Note: the PDK is modified. The flow below ran on ASAP7 with modified .lib files, in which the cells' delays, pin capacitances and power were randomly rescaled. The results are therefore not those of the original ASAP7. The other PDK files (.lef, .gds, wire RC) are unchanged.

`config.mk`:
```
export PLATFORM = asap7
export DESIGN_NAME = mem_arbiter
export DESIGN_NICKNAME = d
export VERILOG_FILES = /design/src/rtl/mem_arbiter.sv
export SDC_FILE = /design/constraint.sdc
export NUM_CORES = 1
export LEC_CHECK = 0
export BUFFER_PORTS_ARGS = -buffer_cell BUFx4_ASAP7_75t_R
export CAP_MARGIN = 15
export CORE_UTILIZATION = 45
export CORNER = TC
export CTS_BUF_LIST = BUFx16f_ASAP7_75t_R
export CTS_CLUSTER_DIAMETER = 30
export DETAILED_ROUTE_END_ITERATION = 6
export MAX_ROUTING_LAYER = M5
export PLACE_DENSITY = 0.78
export SYNTH_ARGS = -nofsm -noshare
export SYNTH_HDL_FRONTEND = slang
export SYNTH_SLANG_ARGS = --single-unit
export TC_NLDM_LIB_FILES = /design/modified/asap7sc7p5t_AO_RVT_TT_nldm_211120.lib /design/modified/asap7sc7p5t_INVBUF_RVT_TT_nldm_220122.lib /design/modified/asap7sc7p5t_OA_RVT_TT_nldm_211120.lib /design/modified/asap7sc7p5t_SIMPLE_RVT_TT_nldm_211120.lib /design/modified/asap7sc7p5t_SEQ_RVT_TT_nldm_220123.lib
```
`constraint.sdc`:
```
# times in ps, capacitances in fF
create_clock -name clk -period 315 [get_ports clk]
set_clock_uncertainty 10 [all_clocks]
set_input_delay 15.75 -clock clk [delete_from_list [all_inputs] [get_ports clk]]
set_output_delay 15.75 -clock clk [all_outputs]
set_load 5 [all_outputs]
```
`src/rtl/mem_arbiter.sv`:
```
// Arbitrates instruction-fetch and load/store requests onto one memory controller port.
// Optional macro ROUND_ROBIN_EN: alternate winners on a tie instead of fixed load/store priority.
module mem_arbiter #(
  parameter int ADDR_WIDTH = 17,
  parameter int LEN        = 32,
  parameter int TIMEOUT    = 15
) (
  input  logic                  clk,
  input  logic                  rst,
  input  logic                  if_req,
  input  logic [ADDR_WIDTH-1:0] if_addr,
  output logic                  if_ready,
  output logic [LEN-1:0]        if_inst,
  input  logic [1:0]            ls_req,
  input  logic [ADDR_WIDTH-1:0] ls_addr,
  input  logic [LEN-1:0]        ls_wdata,
  output logic                  ls_ready,
  output logic [LEN-1:0]        ls_rdata,
  output logic [1:0]            ctl_op,
  output logic [ADDR_WIDTH-1:0] ctl_addr,
  output logic [LEN-1:0]        ctl_wdata,
  input  logic [1:0]            ctl_status,
  input  logic [LEN-1:0]        ctl_inst,
  input  logic [LEN-1:0]        ctl_rdata,
  output logic                  err_timeout,
  output logic                  last_grant
);

  localparam logic [1:0] OP_NOP    = 2'b00;
  localparam logic [1:0] OP_INST   = 2'b01;
  localparam logic [1:0] OP_READ   = 2'b10;
  localparam logic [1:0] OP_WRITE  = 2'b11;
  localparam logic [1:0] ST_IF_FIN = 2'b10;
  localparam logic [1:0] ST_RW_FIN = 2'b11;

  localparam int WD_W = (TIMEOUT < 2) ? 1 : $clog2(TIMEOUT + 1);
  localparam logic [WD_W-1:0] WD_LAST = WD_W'(TIMEOUT - 1);

  typedef enum logic [1:0] {IDLE, ISSUE, WAIT, DONE} state_t;

  state_t          state;
  state_t          state_nxt;
  logic [1:0]      op_q;
  logic [WD_W-1:0] wd_cnt;

  logic if_pend;
  logic ls_pend;
  logic grant_ls;
  logic fin_match;
  logic wd_expire;

  assign if_pend = if_req;
  // Encoding 11 on ls_req is treated as no request.
  assign ls_pend = (ls_req == 2'b01) || (ls_req == 2'b10);

`ifdef ROUND_ROBIN_EN
  assign grant_ls = ls_pend && (!if_pend || !last_grant);
`else
  assign grant_ls = ls_pend;
`endif

  assign fin_match = (op_q == OP_INST) ? (ctl_status == ST_IF_FIN)
                                       : (ctl_status == ST_RW_FIN);
  assign wd_expire = (wd_cnt == WD_LAST);

  always_comb begin
    state_nxt = state;
    ctl_op    = OP_NOP;
    if_ready  = 1'b0;
    ls_ready  = 1'b0;
    case (state)
      IDLE: begin
        if (if_pend || ls_pend) state_nxt = ISSUE;
      end
      ISSUE: begin
        ctl_op    = op_q;
        state_nxt = WAIT;
      end
      WAIT: begin
        if (fin_match)      state_nxt = DONE;
        else if (wd_expire) state_nxt = IDLE;
      end
      DONE: begin
        if_ready  = (op_q == OP_INST);
        ls_ready  = (op_q == OP_READ) || (op_q == OP_WRITE);
        state_nxt = IDLE;
      end
      default: state_nxt = IDLE;
    endcase
  end

  always_ff @(posedge clk) begin
    if (rst) begin
      state       <= IDLE;
      op_q        <= OP_NOP;
      wd_cnt      <= '0;
      err_timeout <= 1'b0;
      last_grant  <= 1'b1;
      ctl_addr    <= '0;
      ctl_wdata   <= '0;
      if_inst     <= '0;
      ls_rdata    <= '0;
    end else begin
      state <= state_nxt;
      case (state)
        IDLE: begin
          if (if_pend || ls_pend) begin
            last_grant <= grant_ls;
            if (grant_ls) begin
              op_q      <= (ls_req == 2'b10) ? OP_WRITE : OP_READ;
              ctl_addr  <= ls_addr;
              ctl_wdata <= ls_wdata;
            end else begin
              op_q     <= OP_INST;
              ctl_addr <= if_addr;
            end
          end
        end
        ISSUE: wd_cnt <= '0;
        WAIT: begin
          // A completion wins over the watchdog when both land on the same cycle.
          if (fin_match) begin
            if (op_q == OP_INST)      if_inst  <= ctl_inst;
            else if (op_q == OP_READ) ls_rdata <= ctl_rdata;
          end else if (wd_expire) begin
            err_timeout <= 1'b1;
          end else begin
            wd_cnt <= wd_cnt + WD_W'(1);
          end
        end
        default: ;
      endcase
    end
  end

endmodule

```
`asap7_excerpts/config.mk`:
```
# From asap7/config.mk (excerpt)
# A value set with ?= is a default, which the design's own settings replace.
export DONT_USE_CELLS          = *x1p*_ASAP7* *xp*_ASAP7*
export DONT_USE_CELLS          += SDF* ICG*
export IO_PLACER_H             ?= M4
export IO_PLACER_V             ?= M5
export MIN_ROUTING_LAYER       ?= M2
export MIN_CLK_ROUTING_LAYER   ?= M4
export MAX_ROUTING_LAYER       ?= M7
```
`asap7_excerpts/tech.lef`:
```
# From asap7/lef/asap7_tech_1x_201209.lef (excerpt)
LAYER M2
  TYPE ROUTING ;
  DIRECTION HORIZONTAL ;
  WIDTH 0.018 ;
  PITCH 0.045 0.036 ;
END M2
LAYER M3
  TYPE ROUTING ;
  DIRECTION VERTICAL ;
  PITCH 0.036 ;
  WIDTH 0.018 ;
END M3
LAYER M4
  TYPE ROUTING ;
  DIRECTION HORIZONTAL ;
  PITCH 0.048 ;
  WIDTH 0.024 ;
END M4
LAYER M5
  TYPE ROUTING ;
  DIRECTION VERTICAL ;
  PITCH 0.048 ;
  WIDTH 0.024 ;
END M5
LAYER M6
  TYPE ROUTING ;
  DIRECTION HORIZONTAL ;
  PITCH 0.064 ;
  WIDTH 0.032 ;
END M6
LAYER M7
  TYPE ROUTING ;
  DIRECTION VERTICAL ;
  PITCH 0.064 ;
  WIDTH 0.032 ;
  TYPE ROUTING ;
  DIRECTION VERTICAL ;
END M7
# From asap7/lef/asap7sc7p5t_28_R_1x_220121a.lef (excerpt)
SITE asap7sc7p5t
  CLASS CORE ;
  SIZE 0.054 BY 0.270 ;
END asap7sc7p5t
```
`asap7_excerpts/setRC.tcl`:
```
# From asap7/setRC.tcl (excerpt)
# kohm/um and fF/um, for estimates until the routed wires are extracted.
set_layer_rc -layer M2 -resistance 4.62311E-02 -capacitance 1.84542E-01
set_layer_rc -layer M3 -resistance 3.63251E-02 -capacitance 1.53955E-01
set_layer_rc -layer M4 -resistance 2.03083E-02 -capacitance 1.89434E-01
set_layer_rc -layer M5 -resistance 1.93005E-02 -capacitance 1.71593E-01
set_layer_rc -layer M6 -resistance 1.18619E-02 -capacitance 1.76146E-01
set_layer_rc -layer M7 -resistance 1.25311E-02 -capacitance 1.47030E-01
set_wire_rc -signal -resistance 3.23151E-02 -capacitance 1.73323E-01
set_wire_rc -clock -resistance 5.13971E-02 -capacitance 1.44549E-01
```
`asap7_excerpts/modified/cells.lib`:
```
/* Modified .lib (not the original ASAP7 values) */
/* Excerpt of the modified library that the flow read. It holds, for a selection of cell families,
   the type with the most total area after synthesis (run 1). It also covers part of the worst setup
   path after synthesis (run 1). Some of that path's arcs have their delay table, with only the
   index points near the path's slews and loads. Of an arc's conditions, only those that set its
   delay on the path are kept. Further tables are examples, with their first few index points only.
   Units and nominal conditions, the same in each file, are given once. Other cells, attributes and
   tables are omitted. */
/* /design/modified/asap7sc7p5t_AO_RVT_TT_nldm_211120.lib (modified) */
library (asap7sc7p5t_AO_RVT_TT_nldm_211120) {
  delay_model : table_lookup;
  capacitive_load_unit (1,ff);
  leakage_power_unit : "1pW";
  time_unit : "1ps";
  voltage_unit : "1V";
  nom_voltage : 0.7;
  lu_table_template (delay_template_7x7_x1) {
    variable_1 : input_net_transition;
    variable_2 : total_output_net_capacitance;
  }
  cell (AO21x1_ASAP7_75t_R) {
    area : 0.08748;
    leakage_power () {
      value : 240.239;
    }
    pin (Y) {
      direction : output;
      function : "(A1 * A2) + (B)";
      max_capacitance : 46.08;
      timing () {
        related_pin : "A1";
        timing_sense : positive_unate;
        timing_type : combinational;
        cell_rise (delay_template_7x7_x1) {
          index_1 ("5, 10");
          index_2 ("0.72, 1.44, 2.88");
          values ( \
            "14.6408, 17.5144, 22.7361", \
            "15.6136, 18.4858, 23.7027" \
          );
        }
      }
    }
    pin (A1) {
      direction : input;
      capacitance : 0.695031;
    }
    pin (A2) {
      direction : input;
      capacitance : 0.712525;
    }
    pin (B) {
      direction : input;
      capacitance : 0.713421;
    }
  }
}
/* /design/modified/asap7sc7p5t_INVBUF_RVT_TT_nldm_220122.lib (modified) */
library (asap7sc7p5t_INVBUF_RVT_TT_nldm_211120) {
  lu_table_template (delay_template_7x7_x1) {
    variable_1 : input_net_transition;
    variable_2 : total_output_net_capacitance;
  }
  cell (BUFx3_ASAP7_75t_R) {
    area : 0.08748;
    leakage_power () {
      value : 390.855;
    }
    pin (Y) {
      direction : output;
      function : "A";
      max_capacitance : 92.16;
      timing () {
        related_pin : "A";
        timing_sense : positive_unate;
        timing_type : combinational;
        cell_rise (delay_template_7x7_x1) {
          index_1 ("10, 20");
          index_2 ("1.44, 2.88, 5.76");
          values ( \
            "22.2404, 25.354, 30.8383", \
            "26.5191, 29.6018, 35.0493" \
          );
        }
      }
    }
    pin (A) {
      direction : input;
      capacitance : 0.862538;
    }
  }
  cell (INVx1_ASAP7_75t_R) {
    area : 0.04374;
    leakage_power () {
      value : 70.5991;
    }
    pin (Y) {
      direction : output;
      function : "!A";
      max_capacitance : 46.08;
    }
    pin (A) {
      direction : input;
      capacitance : 0.557935;
    }
  }
  cell (INVx4_ASAP7_75t_R) {
    area : 0.08748;
    pin (Y) {
      direction : output;
      function : "!A";
      max_capacitance : 184.32;
      timing () {
        related_pin : "A";
        timing_sense : negative_unate;
        timing_type : combinational;
        cell_rise (delay_template_7x7_x1) {
          index_1 ("20, 40, 80");
          index_2 ("2.88, 5.76");
          values ( \
            "12.59, 16.893", \
            "16.9094, 22.8333", \
            "22.7502, 30.8691" \
          );
        }
      }
    }
    pin (A) {
      direction : input;
      capacitance : 2.10281;
    }
  }
}
/* /design/modified/asap7sc7p5t_OA_RVT_TT_nldm_211120.lib (modified) */
library (asap7sc7p5t_OA_RVT_TT_nldm_211120) {
  lu_table_template (delay_template_7x7_x1) {
    variable_1 : input_net_transition;
    variable_2 : total_output_net_capacitance;
  }
  power_lut_template (power_template_7x7_x1) {
    variable_1 : input_transition_time;
    variable_2 : total_output_net_capacitance;
  }
  cell (OA211x2_ASAP7_75t_R) {
    area : 0.11664;
    leakage_power () {
      value : 152.108;
    }
    pin (Y) {
      direction : output;
      function : "(A1 * B * C) + (A2 * B * C)";
      max_capacitance : 92.16;
      timing () {
        related_pin : "B";
        timing_sense : positive_unate;
        timing_type : combinational;
        when : "(A1 * !A2 * C)";
        cell_rise (delay_template_7x7_x1) {
          index_1 ("10, 20");
          index_2 ("1.44, 2.88");
          values ( \
            "31.2572, 35.8548", \
            "33.9121, 38.5075" \
          );
        }
      }
      internal_power () {
        related_pin : "C";
        when : "(!A1 * A2 * B)";
        rise_power (power_template_7x7_x1) {
          index_1 ("5, 10, 20");
          index_2 ("1.44, 2.88, 5.76");
          values ( \
            "0.122242, 0.126257, 0.131388", \
            "0.120962, 0.125068, 0.13055", \
            "0.12005, 0.123841, 0.128994" \
          );
        }
      }
    }
    pin (A1) {
      direction : input;
      capacitance : 0.458806;
    }
    pin (A2) {
      direction : input;
      capacitance : 0.485894;
    }
    pin (B) {
      direction : input;
      capacitance : 0.370183;
    }
    pin (C) {
      direction : input;
      capacitance : 0.380187;
    }
  }
}
/* /design/modified/asap7sc7p5t_SIMPLE_RVT_TT_nldm_211120.lib (modified) */
library (asap7sc7p5t_SIMPLE_RVT_TT_nldm_211120) {
  lu_table_template (delay_template_7x7_x1) {
    variable_1 : input_net_transition;
    variable_2 : total_output_net_capacitance;
  }
  power_lut_template (power_template_7x7_x1) {
    variable_1 : input_transition_time;
    variable_2 : total_output_net_capacitance;
  }
  cell (AND2x2_ASAP7_75t_R) {
    area : 0.08748;
    leakage_power () {
      value : 178.245;
    }
    pin (Y) {
      direction : output;
      function : "(A * B)";
      max_capacitance : 92.16;
      timing () {
        related_pin : "A";
        timing_sense : positive_unate;
        timing_type : combinational;
        cell_rise (delay_template_7x7_x1) {
          index_1 ("5, 10, 20");
          index_2 ("1.44, 2.88");
          values ( \
            "20.4065, 24.1694", \
            "21.6785, 25.4301", \
            "24.1028, 27.848" \
          );
        }
      }
    }
    pin (A) {
      direction : input;
      capacitance : 0.628324;
    }
    pin (B) {
      direction : input;
      capacitance : 0.684219;
    }
  }
  cell (NAND2x1_ASAP7_75t_R) {
    area : 0.08748;
    leakage_power () {
      value : 174.26;
    }
    pin (Y) {
      direction : output;
      function : "(!A) + (!B)";
      max_capacitance : 46.08;
      timing () {
        related_pin : "B";
        timing_sense : negative_unate;
        timing_type : combinational;
        cell_rise (delay_template_7x7_x1) {
          index_1 ("10, 20");
          index_2 ("0.72, 1.44, 2.88");
          values ( \
            "9.24742, 11.9834, 17.3285", \
            "12.1106, 15.2697, 20.6129" \
          );
        }
      }
      internal_power () {
        related_pin : "B";
        rise_power (power_template_7x7_x1) {
          index_1 ("5, 10, 20");
          index_2 ("0.72, 1.44");
          values ( \
            "0.108581, 0.1129", \
            "0.10431, 0.107694", \
            "0.100084, 0.102659" \
          );
        }
      }
    }
    pin (A) {
      direction : input;
      capacitance : 1.30704;
    }
    pin (B) {
      direction : input;
      capacitance : 1.30724;
    }
  }
  cell (NOR2x1_ASAP7_75t_R) {
    area : 0.08748;
    leakage_power () {
      value : 132.942;
    }
    pin (Y) {
      direction : output;
      function : "(!A * !B)";
      max_capacitance : 46.08;
      timing () {
        related_pin : "A";
        timing_sense : negative_unate;
        timing_type : combinational;
        cell_rise (delay_template_7x7_x1) {
          index_1 ("5, 10, 20");
          index_2 ("0.72, 1.44, 2.88");
          values ( \
            "11.5852, 15.0874, 21.9867", \
            "13.4621, 16.9919, 23.9271", \
            "16.4421, 20.3699, 27.3423" \
          );
        }
      }
    }
    pin (A) {
      direction : input;
      capacitance : 1.19162;
    }
    pin (B) {
      direction : input;
      capacitance : 1.21044;
    }
  }
  cell (OR4x1_ASAP7_75t_R) {
    area : 0.10206;
    leakage_power () {
      value : 87.0504;
    }
    pin (Y) {
      direction : output;
      function : "(A) + (B) + (C) + (D)";
      max_capacitance : 46.08;
    }
    pin (A) {
      direction : input;
      capacitance : 0.536558;
    }
    pin (B) {
      direction : input;
      capacitance : 0.496669;
    }
    pin (C) {
      direction : input;
      capacitance : 0.492999;
    }
    pin (D) {
      direction : input;
      capacitance : 0.510509;
    }
  }
  cell (OR5x1_ASAP7_75t_R) {
    area : 0.11664;
    pin (Y) {
      direction : output;
      function : "(A) + (B) + (C) + (D) + (E)";
      max_capacitance : 46.08;
      timing () {
        related_pin : "E";
        timing_sense : positive_unate;
        timing_type : combinational;
        cell_fall (delay_template_7x7_x1) {
          index_1 ("5, 10, 20");
          index_2 ("1.44, 2.88");
          values ( \
            "55.9841, 64.0974", \
            "57.1771, 65.3373", \
            "59.2938, 67.4473" \
          );
        }
      }
    }
    pin (A) {
      direction : input;
      capacitance : 0.464995;
    }
    pin (B) {
      direction : input;
      capacitance : 0.4227;
    }
    pin (C) {
      direction : input;
      capacitance : 0.421205;
    }
    pin (D) {
      direction : input;
      capacitance : 0.421772;
    }
    pin (E) {
      direction : input;
      capacitance : 0.45535;
    }
  }
  cell (XNOR2x2_ASAP7_75t_R) {
    area : 0.16038;
    leakage_power () {
      value : 234.172;
    }
    pin (Y) {
      direction : output;
      function : "(A * B) + (!A * !B)";
      max_capacitance : 92.16;
      timing () {
        related_pin : "A";
        timing_sense : positive_unate;
        timing_type : combinational;
        when : "B";
        cell_rise (delay_template_7x7_x1) {
          index_1 ("5, 10, 20");
          index_2 ("1.44, 2.88");
          values ( \
            "16.5346, 19.3251", \
            "17.4064, 20.1965", \
            "19.1039, 21.8848" \
          );
        }
      }
    }
    pin (A) {
      direction : input;
      capacitance : 0.943475;
    }
    pin (B) {
      direction : input;
      capacitance : 0.912138;
    }
  }
}
/* /design/modified/asap7sc7p5t_SEQ_RVT_TT_nldm_220123.lib (modified) */
library (asap7sc7p5t_SEQ_RVT_TT_nldm_220123) {
  lu_table_template (delay_template_7x7) {
    variable_1 : input_net_transition;
    variable_2 : total_output_net_capacitance;
  }
  power_lut_template (passive_power_template_7x1) {
    variable_1 : input_transition_time;
  }
  cell (DFFHQNx1_ASAP7_75t_R) {
    area : 0.2916;
    leakage_power () {
      value : 326.227;
    }
    pin (QN) {
      direction : output;
      function : "IQN";
      max_capacitance : 46.08;
      timing () {
        related_pin : "CLK";
        timing_sense : non_unate;
        timing_type : rising_edge;
        cell_fall (delay_template_7x7) {
          index_1 ("5, 10, 20");
          index_2 ("5.76, 11.52");
          values ( \
            "55.6695, 71.7622", \
            "57.0256, 73.1143", \
            "59.5796, 75.6739" \
          );
        }
      }
    }
    pin (CLK) {
      direction : input;
      capacitance : 0.50322;
      internal_power () {
        when : "(!D * !QN)";
        fall_power (passive_power_template_7x1) {
          index_1 ("5, 10, 20");
          values ( \
            "0.499238, 0.496252, 0.49112" \
          );
        }
      }
    }
    pin (D) {
      direction : input;
      capacitance : 0.592351;
    }
    ff (IQN,IQNN) {
      clocked_on : "CLK";
      next_state : "!D";
    }
  }
}
```
Results with the modified .lib:
; Use of the excerpt's cells after synthesis (run 1)
[synth_cells_by_type]
columns = cell_type, count, area_um2
row1 = DFFHQNx1, 123, 35.867
row2 = OA211x2, 113, 13.180
row3 = NAND2x1, 86, 7.523
row4 = BUFx3, 64, 5.599
row5 = INVx1, 126, 5.511
row6 = AO21x1, 50, 4.374
row7 = AND2x2, 20, 1.750
row8 = OR4x1, 4, 0.408
row9 = OR5x1, 2, 0.233
row10 = NOR2x1, 2, 0.175
row11 = XNOR2x2, 1, 0.160
row12 = INVx4, 1, 0.087
row13 = other types (21), 124, 12.087
row14 = total, 716, 86.955

; Cell delays on the worst setup path before layout (run 1)
; No wires, ideal clock.
[synth_launch]
kind = register to register
launch_clk_at_ps = 0.0
[synth_arcs]
columns = cell_type, pins, edges, input_transition_ps, fanout, load_cap_fF, cell_delay_ps, t_out_ps
row1 = DFFHQNx1, CLK->QN, rise->fall, 0.0, 8, 7.66, 59.6, 59.6
row2 = INVx4, A->Y, fall->rise, 50.6, 3, 3.70, 20.3, 79.9
row3 = NAND2x2, A->Y, rise->fall, 23.2, 5, 2.41, 11.5, 91.5
row4 = OR5x1, E->Y, fall->fall, 18.8, 1, 1.65, 60.2, 151.7
row5 = BUFx6f, A->Y, fall->fall, 25.9, 10, 19.80, 44.1, 195.8
row6 = BUFx12f, A->Y, fall->fall, 35.6, 10, 13.07, 38.0, 233.8
row7 = NAND2x1, B->Y, fall->rise, 18.2, 1, 0.37, 10.1, 243.9
row8 = OA211x2, B->Y, rise->rise, 12.2, 1, 0.86, 30.0, 273.9
row9 = BUFx3, A->Y, rise->rise, 13.3, 1, 0.59, 21.8, 295.7
[synth_path_end]
arrival_time_ps = 295.7
t_required_ps = 291.4
path_slack_ps = -4.3

Results with the modified .lib:
==> results.sh, run 1 <==
export IMPL_synth_largest_type_area_fraction_pct=41.2
export IMPL_min_delay_startpoint="if_addr[1]"
export IMPL_vias_per_cell=5.96
export IMPL_grt_total_usage_pct=12.9
export IMPL_cap_viol_max_count=0
export IMPL_crit_path_cell_trace="INVx4, NAND2x2, OR5x1, BUFx6f, NAND2x1, OA211x2"
export IMPL_timing_setup_tns_ps=0
export IMPL_crit_required_ps=379
export IMPL_synth_area_top_cells="DFFHQNx1_ASAP7_75t_R 41%, OA211x2_ASAP7_75t_R 15%, NAND2x1_ASAP7_75t_R 8.7%"
export IMPL_achievable_frequency_mhz=3280
export IMPL_seq_power_share_pct=33.1
export IMPL_ys_dominant_reg_cell="DFFHQNx1_ASAP7_75t_R"
export IMPL_detailedRoute_firstIterationViolations=178
export IMPL_worstSkewPairLatency_ps=88
export IMPL_relSlewSlack_pct=67.4
export IMPL_yosys_warnings=1
export IMPL_r2r_start="state[1]"
export IMPL_cp_slowest_stage_delay_ps=73
export IMPL_gp_congestion=0.587
export IMPL_timing_critical_path_to_type="flop"
export IMPL_cts_htree_levels=4
export IMPL_layout_area_overhead_vs_synth_pct=47.3
export IMPL_vias=7150
export IMPL_globalRouteOverflowTotal=0
export IMPL_critical_path_slowest_cell="OR5x1_ASAP7_75t_R"
export IMPL_drt_antenna_violating_nets=0
export IMPL_postSynthNetCount=853
export IMPL_number_of_diodes_added_for_antenna_fixing=0
export IMPL_net_switching_power_uw=491
export IMPL_routed_wire_length_per_instance_um=1.76
export IMPL_num_fill_cells=873
export IMPL_critical_path_reg2reg_endpoint="ls_rdata[24]"
export IMPL_clkSlewWorstSetupHoldPaths_ps=16
export IMPL_clock_path_buffers=2
export IMPL_wl_m4_um=261
export IMPL_tritoncts="done"
export IMPL_timing_final_crit_share_pct=96.7
export IMPL_drc=0
export IMPL_layout_nets=1221
export IMPL_clock_sinks=123
export IMPL_ff2ff_setup_slack_ps=10
export IMPL_floorplan_rows=51
export IMPL_largest_net_degree_at_the_start_of_global_routing=40
export IMPL_timing_setup_critical_path_class="reg2reg"
export IMPL_route_m3_wl_um=974
export IMPL_cp_startpoint="state[1]"
export IMPL_cellInternalPower_uw=943
export IMPL_ys_seq_elements=123
export IMPL_synth_cell_count_leaders="126 x INVx1_ASAP7_75t_R, 123 x DFFHQNx1_ASAP7_75t_R, 113 x OA211x2_ASAP7_75t_R"
export IMPL_synth_sequential_area_ratio_pct=41.2
export IMPL_timing_max_transition_violations_final=0
export IMPL_grt_pass1_wl_mm=3.24
export IMPL_worst_r2r_cell_count=6
export IMPL_setup_violations_final=0
export IMPL_dp_hpwl_mm=1.35
export IMPL_clock_root_buffer="BUFx16f_ASAP7_75t_R"
export IMPL_power_per_cell_area_mw_per_mm2=11200
export IMPL_combPwrFrac_pct=25.9
export IMPL_post_synth_top_count_cell="INVx1_ASAP7_75t_R"
export IMPL_netlist_area_um2=87.0
export IMPL_run_status="finished clean"
export IMPL_worst_ep_arrival_time_ps=368
export IMPL_first_global_vias=6952
export IMPL_synth_avg_cell_area_um2=0.121
export IMPL_first_pass_iters=4
export IMPL_p_clk_share_pct=41.0
export IMPL_worst_path_max_fanout=38
export IMPL_finalHoldViolCount=0
export IMPL_grt_setup_unrepaired="false"
export IMPL_number_of_buffers_inserted_during_clock_tree_synthesis=17
export IMPL_multiInputGateArea_um2=31.4
export IMPL_placeableCoreArea_um2=190
export IMPL_totalWireLength_mm=2.12
export IMPL_synth_cells=716
export IMPL_power_leakage_nw=222
export IMPL_synthArstFlopShare_pct=0
export IMPL_finalCriticalPeriod_ps=305
export IMPL_worstSetupEndpoint="ls_rdata[24]"
export IMPL_final_layout_size_suffix_gt1_share_pct=62.4
export IMPL_worst_hold_path_type="in2reg"
export IMPL_io_pin_count=256
export IMPL_die_area_um2=253
export IMPL_wirelength_m2_um=742
export IMPL_finish_utilization_pct=67.3
export IMPL_effective_utilization_at_floorplan_pct=45.7
export IMPL_sequential_cell_area_um2=35.9
export IMPL_power_switching_fraction_pct=34.2
export IMPL_synth_largest_area_cell="DFFHQNx1_ASAP7_75t_R"
export IMPL_vdd_ir_drop_worst_mv=5.57
export IMPL_number_of_buffers_added_on_ports=255
export IMPL_synth_lib_cells_used_distinct=33
export IMPL_chipWidth_um=15.9
export IMPL_setup_crit_start_kind="flop"
export IMPL_worst_pin_slew_ps=104
export IMPL_die_height_um=15.9
-- cell type report --
class,count,area share [%]
inverters,128,4.43
repair buffers,504,35.2
clock inverters,15,1.28
clock buffers,17,4.26
multi-input cells,310,24.5
flip-flops and latches,123,28.0
well taps,102,2.32
-- power groups by stage --
| stage | Combinational (mW) | Sequential [mW] | Clock (mW) |
|---|---|---|---|
| final | 0.372 | 0.475 | 0.588 |
| after global routing | 0.388 | 0.476 | 0.609 |
| after CTS | 0.360 | 0.475 | 0.595 |
| after detailed placement | 0.319 | 0.488 | 0 |
| after global placement | 0.318 | 0.487 | 0 |
| after floorplan | 0.240 | 0.487 | 0 |
-- critical path, delay by kind of cell, from the launching register on --
family                 cells  cell delay, ps
and+or+nand+nor            3             108
AOI/OAI and AO/OA          1              33
DFF                        1              52
buffers and inverters      2              73
-- routing by layer --
layer / part of all wire (%) / global-route usage, %
M2: 35 / 20.3
M3: 46 / 19.2
M4: 12 / 5.04
M5: 6.5 / 4.29
M6: 0 / -
M7: 0 / -
-- flip-flops by register name, indices dropped and copies added, names as in the netlist --
register     flops
wd_cnt           4
if_inst         32
state            2
ctl_wdata       32
last_grant       1
op_q             2
ctl_addr        17
err_timeout      1
ls_rdata        32
-- stage by stage --
stage	cells	instance area, µm²	worst slack [ps]	power, mW	hold WS [ps]
floorplan	716	87.0	1.45	0.728	31.8
global placement	935	104	24.9	0.805	43.8
detailed placement	935	104	20.0	0.807	43.9
CTS	1162	125	4.70	1.43	-29.9
global route	1199	128	2.00	1.47	0.681
finish	1199	128	10.3	1.43	1.57
-- cell usage in the layout (no fill, tap or decap), types with 4 or more instances in the layout --
master and n:
AND2x2_ASAP7_75t_R 20, AND3x1_ASAP7_75t_R 4, AO21x1_ASAP7_75t_R 50, BUFx16f_ASAP7_75t_R 17, BUFx2_ASAP7_75t_R 231, BUFx3_ASAP7_75t_R 8, BUFx4_ASAP7_75t_R 255, BUFx6f_ASAP7_75t_R 10
DFFHQNx1_ASAP7_75t_R 122, INVx1_ASAP7_75t_R 125, INVx4_ASAP7_75t_R 6, INVx6_ASAP7_75t_R 4, NAND2x1_ASAP7_75t_R 86, OA211x2_ASAP7_75t_R 113, OR2x2_ASAP7_75t_R 4, OR3x1_ASAP7_75t_R 4
OR4x1_ASAP7_75t_R 4
-- cells by family after synthesis --
logic type	share of synthesized area, %
xor gates and xnor gates	0.369
buffers and inverters	22.6
and+or+nand+nor	13.6
DFF	41.2
AOI/OAI and AO/OA	22.1
-- worst min-delay path by stage --
stage | endpoint | slack (ps) | depth (start not counted)
final | ctl_addr[1] | 2 | 4
after detailed placement | op_q[1] | 44 | 2
after global placement | op_q[1] | 44 | 2
after floorplan | op_q[0] | 32 | 2
after CTS | ls_rdata[22] | -30 | 2
after global routing | ctl_addr[1] | 0.7 | 4
-- what timing repair did --
action,CTS,global route
resized for setup,0,1
hold endpoints to repair,121,20
setup buffers,0,1
hold buffers,195,36
setup endpoints to repair,0,1
(Power assumes the default switching activity.)
==> inputs of run 2 (changes only) <==
==> constraint.sdc (replaced) <==
# times in ps, capacitances in fF
create_clock -name clk -period 315 [get_ports clk]
set_clock_uncertainty 10 [all_clocks]
set_input_delay 15.75 -clock clk [delete_from_list [all_inputs] [get_ports clk]]
set_output_delay 15.75 -clock clk [all_outputs]
set_load 2 [all_outputs]
Results with the modified .lib:
==> run 2 against run 1 <==
  * Setup slack worse by 0.37 ps
  * Critical path type unchanged
  * Register-to-register slack hardly changed
  * Clock power hardly changed
  * Final area hardly changed
  * Critical endpoint is now ls_rdata[3]
==> results.sh, run 2 (synthesized netlist as in run 1, its figures left out) <==
export IMPL_timing_critical_path_to_type="flop"
export IMPL_grt_pass1_wl_mm=3.24
export IMPL_cts_setup_buffers=0
export IMPL_totalWireLength_mm=2.11
export IMPL_timing_setup_tns_ps=0
export IMPL_globalRoute_busiestLayer="M2"
export IMPL_layout_cells_most_common_list="255 x BUFx4_ASAP7_75t_R, 231 x BUFx2_ASAP7_75t_R, 126 x INVx1_ASAP7_75t_R, 122 x DFFHQNx1_ASAP7_75t_R, 113 x OA211x2_ASAP7_75t_R"
export IMPL_sequential_cell_area_um2=35.9
export IMPL_power_per_cell_area_mw_per_mm2=10900
export IMPL_relSlewSlack_pct=68.2
export IMPL_largest_net_degree_at_the_start_of_global_routing=40
export IMPL_tritoncts="done"
export IMPL_finish_utilization_pct=67.2
export IMPL_clkSlewWorstSetupHoldPaths_ps=16
export IMPL_run_status="finished clean"
export IMPL_effective_utilization_at_floorplan_pct=45.7
export IMPL_number_of_buffers_inserted_during_clock_tree_synthesis=17
export IMPL_drt_antenna_violating_nets=0
export IMPL_setup_violations_final=0
export IMPL_seq_power_share_pct=34.1
export IMPL_gp_congestion=0.587
export IMPL_setup_crit_start_kind="flop"
export IMPL_net_switching_power_uw=451
export IMPL_worstSkewPairLatency_ps=88
export IMPL_p_clk_share_pct=42.2
export IMPL_vias_per_cell=5.93
export IMPL_power_switching_fraction_pct=32.4
export IMPL_power_leakage_nw=222
export IMPL_first_global_vias=6952
export IMPL_worst_pin_slew_ps=102
export IMPL_timing_setup_critical_path_class="reg2reg"
export IMPL_cellInternalPower_uw=942
export IMPL_clock_path_buffers=2
export IMPL_die_area_um2=253
export IMPL_routed_wire_length_per_instance_um=1.76
export IMPL_finalCriticalPeriod_ps=305
export IMPL_crit_path_cell_trace="INVx4, NAND2x2, OR5x1, BUFx6f, NAND2x1, OA211x2"
export IMPL_crit_required_ps=379
export IMPL_die_height_um=15.9
export IMPL_multiInputGateArea_um2=31.4
export IMPL_combPwrFrac_pct=23.7
export IMPL_clock_sinks=123
export IMPL_cts_htree_levels=4
export IMPL_cp_slowest_stage_delay_ps=73
export IMPL_io_pin_count=256
export IMPL_worst_path_max_fanout=38
export IMPL_dp_hpwl_mm=1.35
export IMPL_floorplan_rows=51
export IMPL_number_of_buffers_added_on_ports=255
export IMPL_placeableCoreArea_um2=190
export IMPL_globalRouteOverflowTotal=0
export IMPL_worst_ep_arrival_time_ps=369
export IMPL_chipWidth_um=15.9
export IMPL_layout_area_overhead_vs_synth_pct=47.2
export IMPL_critical_path_slowest_cell="OR5x1_ASAP7_75t_R"
export IMPL_number_of_diodes_added_for_antenna_fixing=0
export IMPL_worst_hold_path_type="in2reg"
export IMPL_clock_root_buffer="BUFx16f_ASAP7_75t_R"
export IMPL_use_m4_pct=5.04
export IMPL_grt_total_usage_pct=12.9
export IMPL_first_pass_iters=4
export IMPL_final_layout_size_suffix_gt1_share_pct=62.3
export IMPL_drc=0
export IMPL_cts_hold_buf=195
export IMPL_cap_viol_max_count=0
export IMPL_timing_max_transition_violations_final=0
export IMPL_grtUsagem3_pct=19.2
export IMPL_detailedRoute_firstIterationViolations=191
export IMPL_grtUsagem2_pct=20.3
export IMPL_timing_final_crit_share_pct=96.9
export IMPL_vdd_ir_drop_worst_mv=5.55
export IMPL_cts_repair_resized=0
export IMPL_num_fill_cells=874
export IMPL_design_area_um2=128
export IMPL_achievable_frequency_mhz=3280
export IMPL_placed_cell_area_um2=104
export IMPL_layout_top_registers="ctl_wdata: 32 flops, if_inst: 32 flops, ls_rdata: 32 flops"
export IMPL_grt_setup_unrepaired="false"
export IMPL_finalHoldViolCount=0
export IMPL_vias=7106
export IMPL_layout_nets=1220
export IMPL_final_common_cell="BUFx4_ASAP7_75t_R"
-- run 2: cell count changes in the layout (fill, tap and decap cells not counted), sizes merged --
cell,previous run,this run
BUF,521,520
-- run 2: layout make-up --
class	instances	area share, %
Tap cell	102	2.32
Timing Repair Buffer	503	35.1
Multi-Input combinational cell	310	24.6
Clock inverter	15	1.28
Sequential cell	123	28.0
Inverter	128	4.42
Clock buffer	17	4.26
-- run 2: metal layers --
layer / vias up / wire [µm]
M7: - / 0
M6: 0 / 0
M5: 0 / 138
M4: 140 / 261
M3: 468 / 977
M2: 3561 / 735
M1: 2937 / -
-- run 2: worst paths after layout --
path / start / to / slack [ps] / cells after the start
max: state[1] / ls_rdata[3] / 10 / 6
max reg2reg: state[1] / ls_rdata[3] / 10 / 6
min: if_addr[1] / ctl_addr[1] / 2 / 4
min reg2reg: wd_cnt[2] / wd_cnt[2] / 49 / 1
-- run 2: worst max-delay path: cells and delay by family (launching register included) --
family	cells	cell delay, ps
compound gates	1	33
buf+inv	2	75
flops	1	52
simple gates	3	108
-- run 2: power by group through the flow --
| stage | sequential, mW | clock, mW | combinational, mW |
|---|---|---|---|
| after floorplan | 0.487 | 0 | 0.201 |
| after global placement | 0.487 | 0 | 0.278 |
| after detailed placement | 0.488 | 0 | 0.279 |
| after CTS | 0.475 | 0.595 | 0.320 |
| after global routing | 0.476 | 0.609 | 0.347 |
| final | 0.475 | 0.587 | 0.331 |
-- run 2: stage by stage --
step,cells,setup slack (ps),hold WS (ps),total power [mW]
after global placement,935,24.9,43.8,0.765
final,1198,9.90,1.56,1.39
after global routing,1198,1.77,0.681,1.43
after CTS,1162,10.3,-29.9,1.39
after floorplan,716,1.45,31.8,0.688
after detailed placement,935,20.0,43.9,0.767
==> inputs of run 3 (changes only) <==
--- a/config.mk
+++ b/config.mk
@@ -7,13 +7,13 @@
 export LEC_CHECK = 0
 export BUFFER_PORTS_ARGS = -buffer_cell BUFx4_ASAP7_75t_R
 export CAP_MARGIN = 15
-export CORE_UTILIZATION = 45
+export CORE_UTILIZATION = 46
 export CORNER = TC
 export CTS_BUF_LIST = BUFx16f_ASAP7_75t_R
 export CTS_CLUSTER_DIAMETER = 30
 export DETAILED_ROUTE_END_ITERATION = 6
 export MAX_ROUTING_LAYER = M5
-export PLACE_DENSITY = 0.78
+export PLACE_DENSITY = 0.79
 export SYNTH_ARGS = -nofsm -noshare
 export SYNTH_HDL_FRONTEND = slang
 export SYNTH_SLANG_ARGS = --single-unit
Results with the modified .lib:
==> run 3 against run 2 <==
  * Critical path depth grew 1
  * Sequential power is essentially flat
  * Die area down 1.9%
  * Clock-buffer cell count unchanged
  * Fmax grew 2.1%
  * Hold slack worse by 0.12 ps
  * Power is 2.2% lower
  * Core utilization rose by 1.5 points
  * Sequential share of layout area increased by 0.15 points
  * Via count is 1.2% higher
  * Global-route usage rose by 0.56 points
  * Non-clock buffer count rose by 2
==> results.sh, run 3 (synthesized netlist as in run 1, its figures left out) <==
export IMPL_worst_ep_arrival_time_ps=367
export IMPL_globalRouteOverflowTotal=0
export IMPL_fin_hold_ws_ps=1.44
export IMPL_cap_viol_max_count=0
export IMPL_run_status="finished clean"
export IMPL_number_of_diodes_added_for_antenna_fixing=0
export IMPL_achievable_frequency_mhz=3350
export IMPL_timing_final_crit_share_pct=94.9
export IMPL_worst_pin_slew_ps=126
export IMPL_cts_repair_resized=0
export IMPL_number_of_buffers_added_on_ports=255
export IMPL_timing_setup_tns_ps=0
export IMPL_io_pin_count=256
export IMPL_dp_hpwl_mm=1.35
export IMPL_clock_root_buffer="BUFx16f_ASAP7_75t_R"
export IMPL_clock_sinks=123
export IMPL_first_global_vias=6871
export IMPL_drc=0
export IMPL_grt_setup_unrepaired="false"
export IMPL_layout_nets=1222
export IMPL_critical_path_slowest_cell="DFFHQNx1_ASAP7_75t_R"
export IMPL_crit_path_cell_trace="INVx1, BUFx3, OA211x2, BUFx2, OR4x1, NAND2x1, OA21x2"
export IMPL_placeableCoreArea_um2=185
export IMPL_power_per_cell_area_mw_per_mm2=10700
export IMPL_final_common_cell="BUFx4_ASAP7_75t_R"
export IMPL_timing_max_transition_violations_final=0
export IMPL_vdd_ir_drop_worst_mv=5.08
export IMPL_number_of_buffers_inserted_during_clock_tree_synthesis=17
export IMPL_chipWidth_um=15.7
export IMPL_floorplan_rows=50
export IMPL_worst_hold_path_type="in2reg"
export IMPL_gp_congestion=0.585
export IMPL_layout_cells_most_common_list="255 x BUFx4_ASAP7_75t_R, 231 x BUFx2_ASAP7_75t_R, 129 x INVx1_ASAP7_75t_R, 122 x DFFHQNx1_ASAP7_75t_R, 113 x OA211x2_ASAP7_75t_R"
export IMPL_vias_per_cell=6.01
export IMPL_first_pass_iters=4
export IMPL_drt_antenna_violating_nets=0
export IMPL_finalHoldViolCount=0
export IMPL_effective_utilization_at_floorplan_pct=47.0
export IMPL_tritoncts="done"
export IMPL_layout_top_registers="ctl_wdata: 32 flops, if_inst: 32 flops, ls_rdata: 32 flops"
export IMPL_cts_htree_levels=4
export IMPL_die_area_um2=248
export IMPL_largest_net_degree_at_the_start_of_global_routing=85
export IMPL_worstSkewPairLatency_ps=87
export IMPL_setup_crit_start_kind="flop"
export IMPL_setup_violations_final=0
export IMPL_power_leakage_nw=221
export IMPL_vias=7188
export IMPL_relSlewSlack_pct=60.7
export IMPL_worst_path_max_fanout=5
export IMPL_grt_pass1_wl_mm=3.31
export IMPL_timing_setup_critical_path_class="reg2reg"
export IMPL_finalCriticalPeriod_ps=299
export IMPL_grt_total_usage_pct=13.5
export IMPL_die_height_um=15.7
export IMPL_cp_slowest_stage_delay_ps=47
export IMPL_totalWireLength_mm=2.17
export IMPL_detailedRoute_firstIterationViolations=206
export IMPL_clkSlewWorstSetupHoldPaths_ps=16
export IMPL_layout_area_overhead_vs_synth_pct=46.4
export IMPL_final_layout_size_suffix_gt1_share_pct=62.1
export IMPL_crit_required_ps=383
export IMPL_routed_wire_length_per_instance_um=1.81
export IMPL_clock_path_buffers=2
export IMPL_timing_critical_path_to_type="flop"
[run 3: cell count changes in the layout (fill, tap and decap cells not counted)]
cell / change
INVx3_ASAP7_75t_R: +3
BUFx6f_ASAP7_75t_R: -2
INVx5_ASAP7_75t_R: -1
INVx2_ASAP7_75t_R: +2
BUFx3_ASAP7_75t_R: +4
INVx1_ASAP7_75t_R: +3
INVx6_ASAP7_75t_R: -4
INVx4_ASAP7_75t_R: -3
CKINVDCx5p33_ASAP7_75t_R: -1
[run 3: per-stage QoR]
| step | util [%] | std cells | instance area, µm² | setup slack [ps] | total power, mW |
|---|---|---|---|---|---|
| finish | 68.7 | 1197 | 127 | 16.2 | 1.36 |
| CTS | 67.2 | 1158 | 124 | 4.30 | 1.35 |
| global route | 68.7 | 1197 | 127 | 7.08 | 1.40 |
| detailed placement | 56.1 | 933 | 104 | 21.8 | 0.765 |
| floorplan | - | 716 | 87.0 | 1.45 | 0.688 |
| global placement | 56.1 | 933 | 104 | 26.9 | 0.763 |
[run 3: worst paths after layout]
check / start / endpoint / slack, ps / cells past startpoint
max: op_q[1] / state[1] / 16 / 7
min: if_addr[0] / ctl_addr[0] / 1 / 4
max reg2reg: op_q[1] / state[1] / 16 / 7
min reg2reg: wd_cnt[2] / wd_cnt[2] / 49 / 1
[run 3: where the power goes]
part	internal (mW)	leakage [nW]	switching [mW]
clock	0.311	17.9	0.246
combinational	0.168	164	0.161
sequential	0.455	38.9	0.0202
total	0.934	221	0.427
[run 3: final cells by class]
| type | count | area (µm²) |
|---|---|---|
| multi-input combinational | 310 | 31.4 |
| clock inverter | 14 | 0.948 |
| clock buffer | 17 | 5.45 |
| inverter | 128 | 5.66 |
| fill | 858 | 57.9 |
| tap | 100 | 2.92 |
| sequential | 123 | 35.9 |
| timing repair buffer | 505 | 45.0 |
[run 3: layer usage]
layer | track usage, % | wire (µm) | part of all wire (%) | vias up
M7 | - | 0 | 0 | -
M6 | - | 0 | 0 | 0
M5 | 4.02 | 133 | 6.1 | 0
M4 | 6.18 | 271 | 12 | 149
M3 | 19.9 | 1010 | 47 | 499
M2 | 20.9 | 754 | 35 | 3600
M1 | - | - | - | 2940
[run 3: timing repair]
item / 4_1_cts / 5_1_grt
endpoints found under the setup margin: 0 / 1
hold buffers: 194 / 37
hold endpoints to repair: 121 / 22
setup buffers: 0 / 2
[run 3: critical path: cells and delay by family (launching register included)]
| family | cells | cell delay (ps) |
|---|---|---|
| compound gates | 2 | 74 |
| simple gates | 2 | 79 |
| buf+inv | 3 | 78 |
| flops | 1 | 47 |
